File: config.mk
export PLATFORM = ihp-sg13g2
export DESIGN_NAME = mmio_mailbox
export DESIGN_NICKNAME = d
export VERILOG_FILES = /design/src/rtl/mmio_mailbox_pkg.sv /design/src/rtl/sync_fifo.sv /design/src/rtl/mmio_mailbox.sv
export SDC_FILE = /design/constraint.sdc
export NUM_CORES = 1
export LEC_CHECK = 0
export ABC_CLOCK_PERIOD_IN_PS = 1400
export BUFFER_PORTS_ARGS = -buffer_cell sg13g2_buf_2
export CAP_MARGIN = 10
export CORE_MARGIN = 20
export CORE_UTILIZATION = 37
export CTS_CLUSTER_DIAMETER = 50
export DETAILED_ROUTE_END_ITERATION = 10
export SLEW_MARGIN = 40
export SYNTH_ARGS = -nofsm -noshare
export SYNTH_HDL_FRONTEND = slang
export SYNTH_SLANG_ARGS = --single-unit
File: constraint.sdc
create_clock -name clk -period 1.4 [get_ports clk]
set_input_delay 0.28 -clock clk [delete_from_list [all_inputs] [get_ports clk]]
set_output_delay 0.28 -clock clk [all_outputs]
set_load 0.1 [all_outputs]
File: src/rtl/mmio_mailbox_pkg.sv
// Shared register map for the MMIO mailbox: register indices, STATUS layout, CTRL bits.
package mmio_mailbox_pkg;

    localparam logic [2:0] REG_TXDATA = 3'd0;
    localparam logic [2:0] REG_RXDATA = 3'd1;
    localparam logic [2:0] REG_STATUS = 3'd2;
    localparam logic [2:0] REG_CTRL   = 3'd3;

    localparam int unsigned STS_TX_COUNT_LSB = 0;
    localparam int unsigned STS_RX_COUNT_LSB = 4;
    localparam int unsigned STS_TX_FULL      = 8;
    localparam int unsigned STS_RX_EMPTY     = 9;
    localparam int unsigned STS_ACC_BUSY     = 10;
    localparam int unsigned STS_DONE         = 11;
    localparam int unsigned STS_OVF_LSB      = 16;
    localparam int unsigned STS_UDF_LSB      = 24;

    localparam int unsigned CTRL_START = 0;
    localparam int unsigned CTRL_FLUSH = 1;
    localparam int unsigned CTRL_CLEAR = 2;

    function automatic logic [7:0] sat_inc8(input logic [7:0] v);
        return (v == 8'hFF) ? v : v + 8'd1;
    endfunction

endpackage

File: src/rtl/sync_fifo.sv
// Single-clock FIFO with combinational head, synchronous flush and occupancy count.
// A push while full is still taken when a pop happens in the same cycle.
module sync_fifo #(
    parameter int unsigned D_WIDTH = 64,
    parameter int unsigned DEPTH   = 8,
    localparam int unsigned AW     = $clog2(DEPTH)
) (
    input  logic               clk,
    input  logic               reset,
    input  logic               push,
    input  logic               pop,
    input  logic               flush,
    input  logic [D_WIDTH-1:0] wdata,
    output logic [D_WIDTH-1:0] rdata,
    output logic               full,
    output logic               empty,
    output logic [AW:0]        count
);

    logic [D_WIDTH-1:0] mem [DEPTH];
    logic [AW-1:0]      wr_ptr;
    logic [AW-1:0]      rd_ptr;
    logic               do_push;
    logic               do_pop;

    assign full    = (count == (AW+1)'(DEPTH));
    assign empty   = (count == '0);
    assign do_pop  = pop && !empty;
    assign do_push = push && (!full || do_pop);
    assign rdata   = mem[rd_ptr];

    // Pointer and count update; flush discards everything ahead of any push/pop.
    always_ff @(posedge clk) begin
        if (reset || flush) begin
            wr_ptr <= '0;
            rd_ptr <= '0;
            count  <= '0;
        end else begin
            if (do_push) wr_ptr <= wr_ptr + AW'(1);
            if (do_pop)  rd_ptr <= rd_ptr + AW'(1);
            if (do_push && !do_pop)
                count <= count + (AW+1)'(1);
            else if (!do_push && do_pop)
                count <= count - (AW+1)'(1);
        end
    end

    // Storage write; the array is not reset since pointers define validity.
    always_ff @(posedge clk) begin
        if (do_push && !flush)
            mem[wr_ptr] <= wdata;
    end

endmodule

File: src/rtl/mmio_mailbox.sv
// MMIO mailbox between the CPU MEM stage and an accelerator: TX/RX FIFOs,
// STATUS/CTRL registers, sticky done flag and saturating error counters.
module mmio_mailbox
    import mmio_mailbox_pkg::*;
#(
    parameter int unsigned D_WIDTH = 64,
    parameter int unsigned DEPTH   = 8
) (
    input  logic               clk,
    input  logic               reset,
    input  logic [9:0]         mem_addr,
    input  logic [D_WIDTH-1:0] mem_wdata,
    input  logic               mem_we,
    input  logic               mem_re,
    output logic [D_WIDTH-1:0] mem_rdata,
    output logic [D_WIDTH-1:0] tx_data,
    output logic               tx_valid,
    input  logic               tx_ready,
    input  logic [D_WIDTH-1:0] rx_data,
    input  logic               rx_valid,
    output logic               rx_ready,
    output logic               acc_start,
    input  logic               acc_busy,
    input  logic               acc_done
);

    localparam int unsigned AW = $clog2(DEPTH);

    logic               in_region;
    logic [2:0]         reg_idx;
    logic               tx_store;
    logic               rx_load;
    logic               ctrl_wr;
    logic               flush;
    logic               tx_full;
    logic               tx_empty;
    logic               rx_full;
    logic               rx_empty;
    logic [AW:0]        tx_count;
    logic [AW:0]        rx_count;
    logic [D_WIDTH-1:0] rx_head;
    logic [D_WIDTH-1:0] status;
    logic [D_WIDTH-1:0] rd_next;
    logic               done_sticky;
    logic [7:0]         ovf_cnt;
    logic [7:0]         udf_cnt;
    logic               unused_addr;

    assign in_region = (mem_addr[9:8] != 2'b00);
    assign reg_idx   = mem_addr[5:3];
    assign tx_store  = mem_we && in_region && (reg_idx == REG_TXDATA);
    assign rx_load   = mem_re && in_region && (reg_idx == REG_RXDATA);
    assign ctrl_wr   = mem_we && in_region && (reg_idx == REG_CTRL);
    assign flush     = ctrl_wr && mem_wdata[CTRL_FLUSH];
    assign tx_valid  = !tx_empty;
    assign rx_ready  = !rx_full;
    assign unused_addr = ^{mem_addr[7:6], mem_addr[2:0]};

    // TX store while full is dropped on the current count, even if a pop frees a slot.
    sync_fifo #(.D_WIDTH(D_WIDTH), .DEPTH(DEPTH)) u_tx_fifo (
        .clk   (clk),
        .reset (reset),
        .push  (tx_store && !tx_full),
        .pop   (tx_ready),
        .flush (flush),
        .wdata (mem_wdata),
        .rdata (tx_data),
        .full  (tx_full),
        .empty (tx_empty),
        .count (tx_count)
    );

    // RX keeps its count at DEPTH when a CPU pop and an arriving word coincide.
    sync_fifo #(.D_WIDTH(D_WIDTH), .DEPTH(DEPTH)) u_rx_fifo (
        .clk   (clk),
        .reset (reset),
        .push  (rx_valid),
        .pop   (rx_load),
        .flush (flush),
        .wdata (rx_data),
        .rdata (rx_head),
        .full  (rx_full),
        .empty (rx_empty),
        .count (rx_count)
    );

    // STATUS word assembled from live FIFO state and sticky flags.
    always_comb begin
        status = '0;
        status[STS_TX_COUNT_LSB +: 4] = 4'(tx_count);
        status[STS_RX_COUNT_LSB +: 4] = 4'(rx_count);
        status[STS_TX_FULL]           = tx_full;
        status[STS_RX_EMPTY]          = rx_empty;
        status[STS_ACC_BUSY]          = acc_busy;
        status[STS_DONE]              = done_sticky;
        status[STS_OVF_LSB +: 8]      = ovf_cnt;
        status[STS_UDF_LSB +: 8]      = udf_cnt;
    end

    // Load data mux; unmapped, write-only and out-of-region reads yield zero.
    always_comb begin
        rd_next = '0;
        if (in_region) begin
            case (reg_idx)
                REG_RXDATA: rd_next = rx_empty ? '0 : rx_head;
                REG_STATUS: rd_next = status;
                default:    rd_next = '0;
            endcase
        end
    end

    // Registered load data, updated only on a load strobe.
    always_ff @(posedge clk) begin
        if (reset)
            mem_rdata <= '0;
        else if (mem_re)
            mem_rdata <= rd_next;
    end

    // Start pulse, sticky done (set beats clear) and saturating error counters.
    always_ff @(posedge clk) begin
        if (reset) begin
            acc_start   <= 1'b0;
            done_sticky <= 1'b0;
            ovf_cnt     <= '0;
            udf_cnt     <= '0;
        end else begin
            acc_start <= ctrl_wr && mem_wdata[CTRL_START];
            if (acc_done)
                done_sticky <= 1'b1;
            else if (ctrl_wr && mem_wdata[CTRL_CLEAR])
                done_sticky <= 1'b0;
            if (ctrl_wr && mem_wdata[CTRL_CLEAR]) begin
                ovf_cnt <= '0;
                udf_cnt <= '0;
            end else begin
                if (tx_store && tx_full) ovf_cnt <= sat_inc8(ovf_cnt);
                if (rx_load && rx_empty) udf_cnt <= sat_inc8(udf_cnt);
            end
        end
    end

endmodule

* Word level (Yosys, flattened, before mapping) *
Memories as Yosys holds them, arrays and structs flattened. A register that Yosys moved wholly into a read port is not among the register bits.
Cells that the tools add are included.
W data, S select, Z words.

storage, ports and cells
  output and inout port bits = 131
  memory bits (writable) = 1024
  register bits = 102
  memories = 2

memory list
  memory         words  width  rd ports  clocked after memory_dff  wr ports  line             RTL
  u_rx_fifo.mem  8      64     1         1                         1         sync_fifo.sv:20  logic [D_WIDTH-1:0] mem [DEPTH];
  u_tx_fifo.mem  8      64     1         1                         1         sync_fifo.sv:20

operators by class
  eq/ne operators = 7
  reductions and logical operators = 43
  $add $sub $neg = 10
  bitwise operators = 2
  multiplexer cells = 17

operators with widths
  kind                   number
  $mux W64               2
  $pmux W64 S2           1
  $logic_and A1 B1 Y1    21
  $add A8 B1 Y8 const B  2
  $eq A8 B8 Y1 const B   2
  $mux W4                4
  $add A3 B1 Y3 const B  4
  $mux W3                4
  $logic_not A1 Y1       9
  $add A4 B1 Y4 const B  2
  $eq A4 B4 Y1 const B   2
  $logic_not A4 Y1       2
  $reduce_bool A2 Y1     4
  $sub A4 B1 Y4 const B  2
  $eq A3 B2 Y1 const B   2
  $mux W1                6
  $reduce_and A2 Y1      2
  $eq A3 B1 Y1 const B   1
  $logic_not A3 Y1       1
  $logic_or A1 B1 Y1     3
  $not A1 Y1             2
  $reduce_or A2 Y1       1

* Depth between registers and ports, before layout *
Gate-level depths: netlist of the first run.

  depth in word-level cells = 10
  gate-level depth with buffers = 12

* Cells and area by module *
From an unflattened synthesis of the first run, not the netlist that was laid out.

unflattened totals
  cell total of the unflattened synthesis = 3327
  area, all modules = 97405.3 sq um

modules (own cells, without submodules)
  module                 area each (sq um)  instances  cells an instance
  sync_fifo (u_tx_fifo)  45294.6            1          1475
  sync_fifo (u_rx_fifo)  45280.1            1          1474
  mmio_mailbox           6830.6             1          378

* Worst setup path after synthesis of the first run *
OpenSTA, ideal clock, no wires.

  path type = register to register
  from = register u_rx_fifo.count[1]
  to = memory u_rx_fifo.mem[3][13]
  buffers on the path = 4
  setup slack = -0.233 ns
  period minus slack after synthesis = 1.633 ns
  cell stages (with the launch flop) = 11
  data arrival time = 1.511 ns
  data required time = 1.278 ns
  cells stage by stage = dfrbpq_1 buf_4 nor3_1 and2_1 inv_1 o21ai_1 buf_4 nor4_2 buf_8 buf_8 mux2_1

on the way
  elaborated cells between the ends (all ways) = 10

RTL lines
  element                        line                RTL
  start: declaration             sync_fifo.sv:17     output logic [AW:0] count
  start signal: assignment       sync_fifo.sv:42     count <= count + (AW+1)'(1);
  start signal: assignment       sync_fifo.sv:44     count <= count - (AW+1)'(1);
  $eq A4 B4 Y1                   sync_fifo.sv:26     assign full = (count == (AW+1)'(DEPTH));
  $logic_not A1 Y1               --
  named net rx_ready             mmio_mailbox.sv:21  output logic rx_ready,
  $logic_or A1 B1 Y1             sync_fifo.sv:29     assign do_push = push && (!full || do_pop);
  $logic_and A1 B1 Y1            sync_fifo.sv:29
  $logic_and A1 B1 Y1            sync_fifo.sv:50     if (do_push && !flush)
  $mux W1                        sync_fifo.sv:50
  $mux W1 (not written as such)  sync_fifo.sv:51     mem[wr_ptr] <= wdata;
  end: declaration               sync_fifo.sv:20

The timed path passes the listed nets, and every way through them passes these cells.

==> key figures, run 1 <==
Timing
  – Final setup vio count: 395
  – Unrepaired setup endpoints after global routing: yes
  – Fmax: 562.8 MHz
  – Tcrit/Tclk final: 126.9%
  – Final hold vios: 0
  – Max-fanout violation count: 1
  – Slew Viols, Final: 0
  – Final worst-path setup slack: -0.3769 ns
  – Setup Skew: 0.01847 ns
  – Worst-margin pin slew: 0.3175 ns
  – Slew headroom: 87.34%
  – Crit path time final: 1.777 ns

Synth
  – YS warnings: 1
  – Synth cell types: 37
  – Post-synthesis cell count: 3,356
  – Largest cells by area after synthesis: dfrbpq_1, mux2_1, mux4_1
  – Cell Area, Synth: 0.09599 sq mm
  – Cell taking the most area after synthesis: dfrbpq_1
  – Synth Register Bits: 1,132
  – Share of the synthesized area in the top cell type: 57.77%
  – Seq/Total Area, Yosys: 57.77%
  – Syn Area/Cell: 28.60 sq um

Place
  – Pre-CTS WS: -0.6136 ns
  – Post-DP HPWL: 129,600 microns
  – Final Wtd Congestion: 0.5010
  – Port buffer count: 271

Min path
  – Hold Path Class: in2reg
  – Hold Path End: u_rx_fifo.mem[7][61]
  – Hold Path Origin: rx_data[61]
  – Hold depth: 2

Critical path
  – Crit path largest cell delay: 0.23 ns
  – CP dominant cell by count: buf_16
  – CP Max Fanout: 7
  – CP bufs+invs: 4
  – Worst Reg2Reg Path Length in Cells: 11
  – Worst path cell trace: buf_16 > buf_1 > buf_8 > mux4_1 > mux2_2 > buf_16
  – CP arrival: 1.50 ns
  – FF-to-FF setup slack: -0.10 ns
  – CP Launch Type: flip-flop
  – WP data required: 1.12 ns
  – CP top delay family: multiplexers
  – Slowest cell on the critical path: mux4_1
  – R2r startpoint: u_rx_fifo.count[1]
  – R2R Path End: u_rx_fifo.mem[3][59]
  – Kind of critical path: reg2out
  – Crit path capture type: output port

Floorplanning
  – Die Height: 549.3 microns
  – Die ar.: 0.3018 sq mm
  – Die X: 549.3 microns
  – Starting Density: 37.25%
  – Core Area: 0.2577 sq mm
  – Num rows: 134
  – Tap Cells: 0
  – Io pins: 277

Global route
  – Largest net degree at the start of global routing: 17
  – Vias in the first global route: 34,170
  – Initial antenna violation count: 0
  – Global-route wire length before repair: 264,400 microns
  – GRT Total Usage: 7.463%
  – GR Overflow Total: 0

Finish
  – Share of cells above drive strength 1: 20.77%
  – Most frequent cells in the layout: tiehi, dfrbpq_1, mux2_1
  – Most common cell after layout, fill and taps aside: tiehi
  – Nets: 5,453
  – Fillers: 13,070
  – Area Growth Syn to Fin: 35.85%
  – Ant. Diodes: 0

Pwr
  – VDD IR max: 15.11 mV
  – Total Power: 105.2 mW
  – Power density cells: 806.8 mW/mm^2
  – P_leak: 9275 nW

Drt
  – Initial DRT Pass Iterations: 5
  – Final ANT Viol Nets: 0
  – Metal3 WL: 82,630 microns
  – Wirelength per Cell: 32.54 microns
  – DRC violations left: 0
  – Metal2 WL: 92,590 microns
  – Detailed Route WL: 176,900 microns
  – Metal4 WL post-DR: 1699 microns
  – Vias/cell: 5.547
  – Iteration-0 DRC Markers: 1,119
  – Routed vias: 30,160

Clock tree
  – Num CTS Buffers: 232
  – CTS tree: done
  – Clock Path Buffers: 4
  – Root Driver: buf_16
  – Clock-pin slew on the worst setup and hold paths: 0.02 ns
  – Skew-Pair Late Insertion Delay: 0.44 ns
  – H-tree lvl count: 5
  – # clock sinks: 1,132

Flow run
  – Max_cap viols: 0

Status
  – Failing checks: max-fanout violations, negative setup slack
  – Outcome: finished, violations left
## how the worst max path moves through the flow
| stage | startpoint | endpoint | cells after the start |
|---|---|---|---|
| after floorplan | mem_addr[8] | u_tx_fifo.mem[0][13] | 10 |
| after global placement | mem_addr[9] | u_tx_fifo.mem[6][22] | 10 |
| after detailed placement | mem_addr[9] | u_tx_fifo.mem[6][13] | 10 |
| after CTS | flip-flop | tx_data[22] | 6 |
| after global routing | flip-flop | tx_data[40] | 6 |
| final | flip-flop | tx_data[40] | 6 |
## layout make-up
class,instances,area [sq um],share of cell area [%]
Clock inverter,85,622.3,0.4772
Tie cell,1132,8216,6.300
Sequential cell,1132,55470,42.54
Inverter,16,105.2,0.08070
Timing Repair Buffer,988,19570,15.00
Multi-Input combinational cell,1805,34340,26.33
Clock buffer,279,12090,9.271
## flip-flops by register name, summed over array words and instances, names as in the netlist, named ones only
register and flops:
done_sticky 1, acc_start 1, u_rx_fifo.wr_ptr 3, udf_cnt 8, u_rx_fifo.rd_ptr 3, u_rx_fifo.count 4
ovf_cnt 8, u_tx_fifo.count 4, mem_rdata 64, u_tx_fifo.wr_ptr 3, u_rx_fifo.mem 512, u_tx_fifo.mem 512
u_tx_fifo.rd_ptr 3
## through the flow
stage / cell area [sq um] / hold WS [ns] / std cells / TNS [ns] / utilization [%]
finish: 130400 / 0.1139 / 5437 / -35.75 / 50.60
global route: 130400 / 0.003781 / 5437 / -106.56 / 50.60
CTS: 128100 / 0.00003320 / 5389 / -47.28 / 49.72
detailed placement: 111200 / 0.2784 / 4861 / -339.17 / 43.14
global placement: 111200 / 0.2725 / 4859 / -356.36 / 43.13
floorplan: 104500 / 0.2769 / 4487 / -11.13 / -
## what timing repair did
| item | CTS | global route |
|---|---|---|
| pin swaps | 11 | 22 |
| resized for setup | 175 | 170 |
| hold buffers | 118 | 0 |
| setup buffers | 49 | 55 |
| endpoints found under the setup margin | 471 | 959 |
| endpoints found under the hold margin | 791 | 0 |
## routing by layer
metal / part of all wire [%] / track usage [%] / vias to the layer above
Metal4: 0.96 / 0.04763 / 2
Metal2: 52 / 17.20 / 13590
Metal5: 0.0011 / 0 / -
Metal1: - / - / 16350
Metal3: 47 / 12.96 / 214
## logic make-up (layout without fill, tap and decap cells)
group / after synthesis / in the layout / share of synthesized area, %
xor+xnor: 17 / 17 / 0.2571
flops: 1132 / 1132 / 57.77
buf+inv: 418 / 1368 / 6.638
other cells: 1 / 1132 / 0.007561
mux: 1375 / 1375 / 31.31
compound gates: 159 / 159 / 1.585
simple gates: 254 / 254 / 2.427
## report_power, final
group	total [mW]	switching, mW	internal [mW]
combinational	15.9	7.10	8.75
sequential	49.4	1.20	48.2
clock	39.9	12.0	27.9
total	105	20.3	84.9
## cell usage after synthesis, drive strengths merged
cell type / number
nand2: 77
a21oi: 50
or3: 1
dfrbpq: 1132
a22oi: 30
buf: 402
xor2: 7
o21ai: 74
nand3b: 2
or4: 2
tiehi: 1
and3: 4
xnor2: 10
or2: 4
nand2b: 8
inv: 16
nand3: 12
nor2b: 39
nor3: 20
mux4: 256
nor4: 15
nor2: 39
a221oi: 1
and4: 3
and2: 12
a21o: 4
mux2: 1119
nand4: 16
Power figures use the tool's default switching activity.
==> inputs of run 2 (changes only) <==
SETUP_SLACK_MARGIN = 0.05   (was default)
==> run 2 against run 1 <==
Net effect: the flow still finishes with violations (max-fanout violations, negative setup slack); total power down 0.47%; utilization fell by 1.3 points; cell count down 1.5%; final area is 2.5% lower; critical path type unchanged.
==> key figures, run 2 (synthesized netlist as in run 1, its figures left out) <==
Global route
  – Largest net degree at the start of global routing: 17 (unchanged)
  – GRT Total Usage: 7.458% (about the same)
  – Initial antenna violation count: 4 (+4)
  – GR Overflow Total: 0 (unchanged)
  – Vias in the first global route: 33,760 (-1.2%)
  – Global-route wire length before repair: 262,900 microns (-0.58%)

Timing
  – Final setup vio count: 65 (-84%)
  – Tcrit/Tclk final: 127.9% (+0.93 points)
  – Slew Viols, Final: 0 (unchanged)
  – Final worst-path setup slack: -0.3899 ns (-0.01302 ns)
  – Fmax: 558.7 MHz (-0.73%)
  – Setup Skew: 0.05334 ns (+0.03487 ns)
  – Slew headroom: 86.70% (-0.64 points)
  – Crit path time final: 1.790 ns (+0.01302 ns)
  – Final hold vios: 0 (unchanged)
  – Worst-margin pin slew: 0.3335 ns (+0.01593 ns)
  – Unrepaired setup endpoints after global routing: yes
  – Max-fanout violation count: 1 (unchanged)

Critical path
  – CP Max Fanout: 8 (+1)
  – CP Launch Type: flip-flop
  – Crit path capture type: output port
  – FF-to-FF setup slack: 0.02 ns (+0.12 ns)
  – CP arrival: 1.51 ns (about the same)
  – Slowest cell on the critical path: mux4_1
  – CP dominant cell by count: buf_8
  – Kind of critical path: reg2out
  – Worst path cell trace: buf_8 > buf_8 > buf_8 > mux4_1 > mux2_2 > buf_16
  – Crit path largest cell delay: 0.25 ns (+0.02 ns)
  – WP data required: 1.12 ns (about the same)

Floorplanning
  – Die ar.: 0.3018 sq mm (unchanged)
  – Io pins: 277 (unchanged)
  – Tap Cells: 0 (unchanged)
  – Die Height: 549.3 microns (unchanged)
  – Die X: 549.3 microns (unchanged)
  – Core Area: 0.2577 sq mm (unchanged)
  – Num rows: 134 (unchanged)
  – Starting Density: 37.25% (unchanged)

Place
  – Placed cell area: 0.1109 sq mm (-0.28%)
  – Final Wtd Congestion: 0.5015 (about the same)
  – Port buffer count: 271 (unchanged)
  – Pre-CTS WS: -0.3441 ns (+0.2695 ns)
  – Post-DP HPWL: 130,700 microns (+0.80%)

Clock tree
  – Root Driver: buf_16
  – H-tree lvl count: 5 (unchanged)
  – Num CTS Buffers: 232 (unchanged)
  – Clock Path Buffers: 4 (unchanged)
  – CTS tree: done
  – Clock-pin slew on the worst setup and hold paths: 0.02 ns (about the same)
  – Skew-Pair Late Insertion Delay: 0.46 ns (+0.02 ns)
  – # clock sinks: 1,132 (unchanged)

Drt
  – Vias/cell: 5.580 (+0.61%)
  – DRC violations left: 0 (unchanged)
  – Routed vias: 29,900 (-0.86%)
  – Initial DRT Pass Iterations: 5 (unchanged)
  – Wirelength per Cell: 32.99 microns (+1.4%)
  – Iteration-0 DRC Markers: 1,076 (-3.8%)
  – Detailed Route WL: 176,800 microns (about the same)
  – Final ANT Viol Nets: 0 (unchanged)

Finish
  – Most common cell after layout, fill and taps aside: tiehi
  – Most frequent cells in the layout: tiehi, dfrbpq_1, mux2_1
  – Ant. Diodes: 0 (unchanged)
  – Top Registers: u_rx_fifo.mem: 512 flops, u_tx_fifo.mem: 512 flops, mem_rdata: 64 flops
  – Area Growth Syn to Fin: 32.47%
  – Nets: 5,377 (-1.4%)
  – Final Cell Area: 0.1272 sq mm (-2.5%)
  – Fillers: 13,280 (+1.6%)
  – Share of cells above drive strength 1: 20.04% (-0.72 points)

Status
  – Failing checks: max-fanout violations, negative setup slack
  – Outcome: finished, violations left

Pwr
  – Switch Pwr: 20.20 mW (-0.50%)
  – Power density cells: 823.5 mW/mm^2 (+2.1%)
  – Internal Power: 84.51 mW (-0.46%)
  – Sw Ratio: 19.29% (about the same)
  – Sequential power share: 47.2% (+0.2 points)
  – Clk network pwr share: 37.8% (about the same)
  – VDD IR max: 14.59 mV (-3.5%)
  – P_leak: 9390 nW (+1.2%)
  – Comb pwr share: 15.0% (about the same)

Flow run
  – Max_cap viols: 0 (unchanged)

Min path
  – Hold Path Class: in2reg
[run 2: layout make-up]
type	instances	area, sq um	share of cell area, %
sequential	1132	55470	43.62
multi-input combinational	1805	34320	26.99
timing repair buffer	912	16450	12.93
clock buffer	277	11980	9.419
tie	1132	8216	6.461
clock inverter	84	629.6	0.4951
inverter	16	105.2	0.08276
[run 2: power groups by stage]
stage	Clock [mW]	Combinational (mW)	Sequential, mW
2_1_floorplan	0	9.29	49.3
3_3_place_gp	0	15.2	49.6
3_5_place_dp	0	15.2	49.7
4_1_cts	39.9	15.6	49.4
5_1_grt	41.3	16.6	49.7
6_report	39.6	15.7	49.4
[run 2: timing repair]
| action | in CTS | in global routing |
|---|---|---|
| setup buffers | 31 | 29 |
| gates resized for setup | 122 | 29 |
| gates cloned | 0 | 0 |
| hold buffers | 76 | 22 |
| pin swaps | 21 | 16 |
| endpoints found under the setup margin | 541 | 673 |
| endpoints found under the hold margin | 417 | 140 |
[run 2: worst paths after layout]
check	cells past startpoint	start	endpoint
max	6	flip-flop	tx_data[9]
min	2	rx_data[51]	u_rx_fifo.mem[5][51]
max reg2reg	11	u_rx_fifo.count[0]	u_rx_fifo.mem[2][2]
min reg2reg	2	mem_rdata[35]	mem_rdata[35]
[run 2: critical path: cells and delay by family, from the launching register on]
| family | cells | cell delay [ns] |
|---|---|---|
| buffers and inverters | 4 | 0.47 |
| DFF | 1 | 0.18 |
| muxes | 2 | 0.42 |
[run 2: routing by layer]
layer / track usage (%) / routed length [microns]
Metal2: 17.72 / 94640
Metal3: 12.56 / 80870
Metal4: 0 / 1250
Metal5: 0 / 14
[run 2: per-stage QoR]
step	utilization (%)	power, mW	cells	hold WS, ns	setup TNS (ns)
floorplan	-	58.60	4487	0.2769	-11.85
global placement	43.02	64.80	4848	0.2724	-238.85
detailed placement	43.02	64.94	4848	0.2781	-233.13
CTS	49.04	105.0	5311	0.00005579	-32.63
global route	49.34	107.5	5358	0.007540	-69.40
finish	49.34	104.7	5358	0.1197	-21.66
==> inputs of run 3 (changes only) <==
CTS_BUF_LIST = sg13g2_buf_8   (was default)
GPL_TIMING_DRIVEN = 0   (was default)
RECOVER_POWER = 100   (was default)
==> run 3 against run 2 <==
Net effect: the run still ends with max-fanout violations, negative setup slack unresolved; register-to-register slack lost 0.38 ns; non-clock buffer count grew 16; fmax shrank 8.1%; final area shrank 2.4%; clock power shrank 38%; utilization shrank 1.2 points; sequential share of layout area grew 1.1 points; clock skew shrank 0.027 ns; sequential power is essentially flat; cell count grew 0.45%; largest power group unchanged; combinational power shrank 6%; setup slack lost 0.16 ns.
==> key figures, run 3 (synthesized netlist as in run 1, its figures left out) <==
Critical path
  – CP bufs+invs: 6 (+2)
  – FF-to-FF setup slack: -0.36 ns (-0.38 ns)
  – CP dominant cell by count: buf_16
  – CP top delay family: buffers and inverters
  – Kind of critical path: reg2out
  – Crit path largest cell delay: 0.26 ns (about the same)
  – CP Max Fanout: 8 (unchanged)
  – Crit. path cell count: 8 (+2)
  – Crit path capture type: output port
  – CP arrival: 1.67 ns (+0.16 ns)
  – Slowest cell on the critical path: dfrbpq_2
  – Worst path cell trace: buf_8 > buf_16 > buf_8 > buf_16 > buf_16 > mux4_1 > mux2_2 > buf_16
  – R2r startpoint: u_tx_fifo.count[1]
  – WP data required: 1.12 ns (about the same)
  – R2R Path End: u_tx_fifo.mem[3][55]
  – Crit path to: tx_data[53]
  – Worst Reg2Reg Path Length in Cells: 13 (+2)
  – CP Launch Type: flip-flop

Global route
  – Initial antenna violation count: 7 (+3)
  – Vias in the first global route: 33,700 (-0.17%)
  – GRT Total Usage: 8.340% (+0.88 points)
  – Largest net degree at the start of global routing: 17 (unchanged)
  – GR Overflow Total: 0 (unchanged)
  – Global-route wire length before repair: 285,400 microns (+8.6%)

Timing
  – Slew Viols, Final: 0 (unchanged)
  – Final worst-path setup slack: -0.5487 ns (-0.1587 ns)
  – Tcrit/Tclk final: 139.2% (+11 points)
  – Unrepaired setup endpoints after global routing: yes
  – Setup Skew: 0.02656 ns (-0.02678 ns)
  – Post-route setup TNS: -208.19 ns (-186.52 ns)
  – Worst-margin pin slew: 0.4168 ns (+0.08330 ns)
  – Final hold vios: 0 (unchanged)
  – Crit path time final: 1.949 ns (+0.1587 ns)
  – Final setup vio count: 1,081 (+1600%)
  – Fmax: 513.2 MHz (-8.1%)
  – Max-fanout violation count: 1 (unchanged)
  – Hold_ws: 0.08837 ns (-0.03133 ns)
  – Slew headroom: 83.38% (-3.3 points)

Finish
  – Finished Core Util: 48.17% (-1.2 points)
  – Share of cells above drive strength 1: 18.86% (-1.2 points)
  – Most common cell after layout, fill and taps aside: tiehi
  – Ant. Diodes: 0 (unchanged)
  – Final Cell Area: 0.1241 sq mm (-2.4%)
  – Area Growth Syn to Fin: 29.32%
  – Nets: 5,400 (+0.43%)
  – Most frequent cells in the layout: tiehi, dfrbpq_1, mux2_1
  – Top Registers: u_rx_fifo.mem: 512 flops, u_tx_fifo.mem: 512 flops, mem_rdata: 64 flops

Flow run
  – Max_cap viols: 0 (unchanged)

Place
  – Placed cell area: 0.1075 sq mm (-3.0%)
  – Port buffer count: 139 (-49%)
  – Final Wtd Congestion: 0.5036 (+0.42%)
  – Post-DP HPWL: 149,300 microns (+14%)

Floorplanning
  – Core Area: 0.2577 sq mm (unchanged)
  – Die X: 549.3 microns (unchanged)
  – Num rows: 134 (unchanged)
  – Io pins: 277 (unchanged)
  – Starting Density: 37.25% (unchanged)
  – Die Height: 549.3 microns (unchanged)
  – Die ar.: 0.3018 sq mm (unchanged)
  – Tap Cells: 0 (unchanged)

Status
  – Outcome: finished, violations left
  – Failing checks: max-fanout violations, negative setup slack

Pwr
  – Power density cells: 714.5 mW/mm^2 (-13%)
  – Total Power: 88.69 mW (-15%)
  – VDD IR max: 20.50 mV (+41%)
  – P_leak: 9455 nW (+0.70%)

Clock tree
  – Clock Path Buffers: 4 (unchanged)
  – Root Driver: buf_8
  – # clock sinks: 1,132 (unchanged)
  – CTS tree: done
  – Num CTS Buffers: 239 (+3.0%)
  – H-tree lvl count: 5 (unchanged)
  – Clock-pin slew on the worst setup and hold paths: 0.03 ns (about the same)
  – Skew-Pair Late Insertion Delay: 0.50 ns (+0.04 ns)

Drt
  – Vias/cell: 5.749 (+3.0%)
  – Final ANT Viol Nets: 0 (unchanged)
  – Wirelength per Cell: 37.20 microns (+13%)
  – Iteration-0 DRC Markers: 1,256 (+17%)
  – DRC violations left: 0 (unchanged)
  – Initial DRT Pass Iterations: 4 (-1)
  – Detailed Route WL: 200,200 microns (+13%)
  – Routed vias: 30,940 (+3.5%)

Min path
  – Hold Path Class: in2reg
## run 3: worst min-delay path by stage
stage	from	end	slack (ns)	cells past startpoint
3_3_place_gp	mem_rdata[12]	mem_rdata[12]	0.27	2
2_1_floorplan	done_sticky	done_sticky	0.28	2
4_1_cts	mem_wdata[3]	u_tx_fifo.mem[2][3]	0.00003	2
3_5_place_dp	mem_rdata[50]	mem_rdata[50]	0.28	2
5_1_grt	rx_data[31]	u_rx_fifo.mem[2][31]	0.00002	2
6_report	mem_wdata[2]	u_tx_fifo.mem[7][2]	0.09	2
## run 3: final cells by class
type / count / area (sq um)
flip-flops and latches: 1132 / 55460
clock buffers: 270 / 6369
plain buffers: 392 / 7328
multi-input cells: 1805 / 34360
repair buffers: 536 / 11460
fillers: 13650 / 133600
clock inverters: 99 / 831.0
tie cells: 1132 / 8216
inverters: 16 / 97.98
## run 3: routing by layer
layer	track usage, %	routed length [microns]	vias to the layer above
Metal5	0	28	-
Metal4	0.02449	2459	6
Metal3	13.71	88830	314
Metal2	20.20	108900	14360
Metal1	-	-	16260
## run 3: power breakdown
part / switching [mW] / total (mW) / internal [mW]
registers: 1.12 / 49.3 / 48.1
clock network: 10.1 / 24.7 / 14.6
logic: 7.18 / 14.7 / 7.53
## run 3: metrics by stage
| stage | std cells | setup slack (ns) |
|---|---|---|
| 2_1_floorplan | 4487 | -0.02982 |
| 3_3_place_gp | 4626 | -0.7077 |
| 3_5_place_dp | 4841 | -1.549 |
| 4_1_cts | 5280 | -0.6734 |
| 5_1_grt | 5382 | -0.7390 |
| 6_report | 5382 | -0.5487 |
## run 3: timing repair
action / 4_1_cts / 5_1_grt
endpoints found under the setup margin: 1145 / 1163
gates cloned: 0 / 0
resized for setup: 557 / 365
endpoints found under the hold margin: 109 / 159
hold buffers: 31 / 40
setup buffers: 44 / 67
pin swaps: 10 / 16
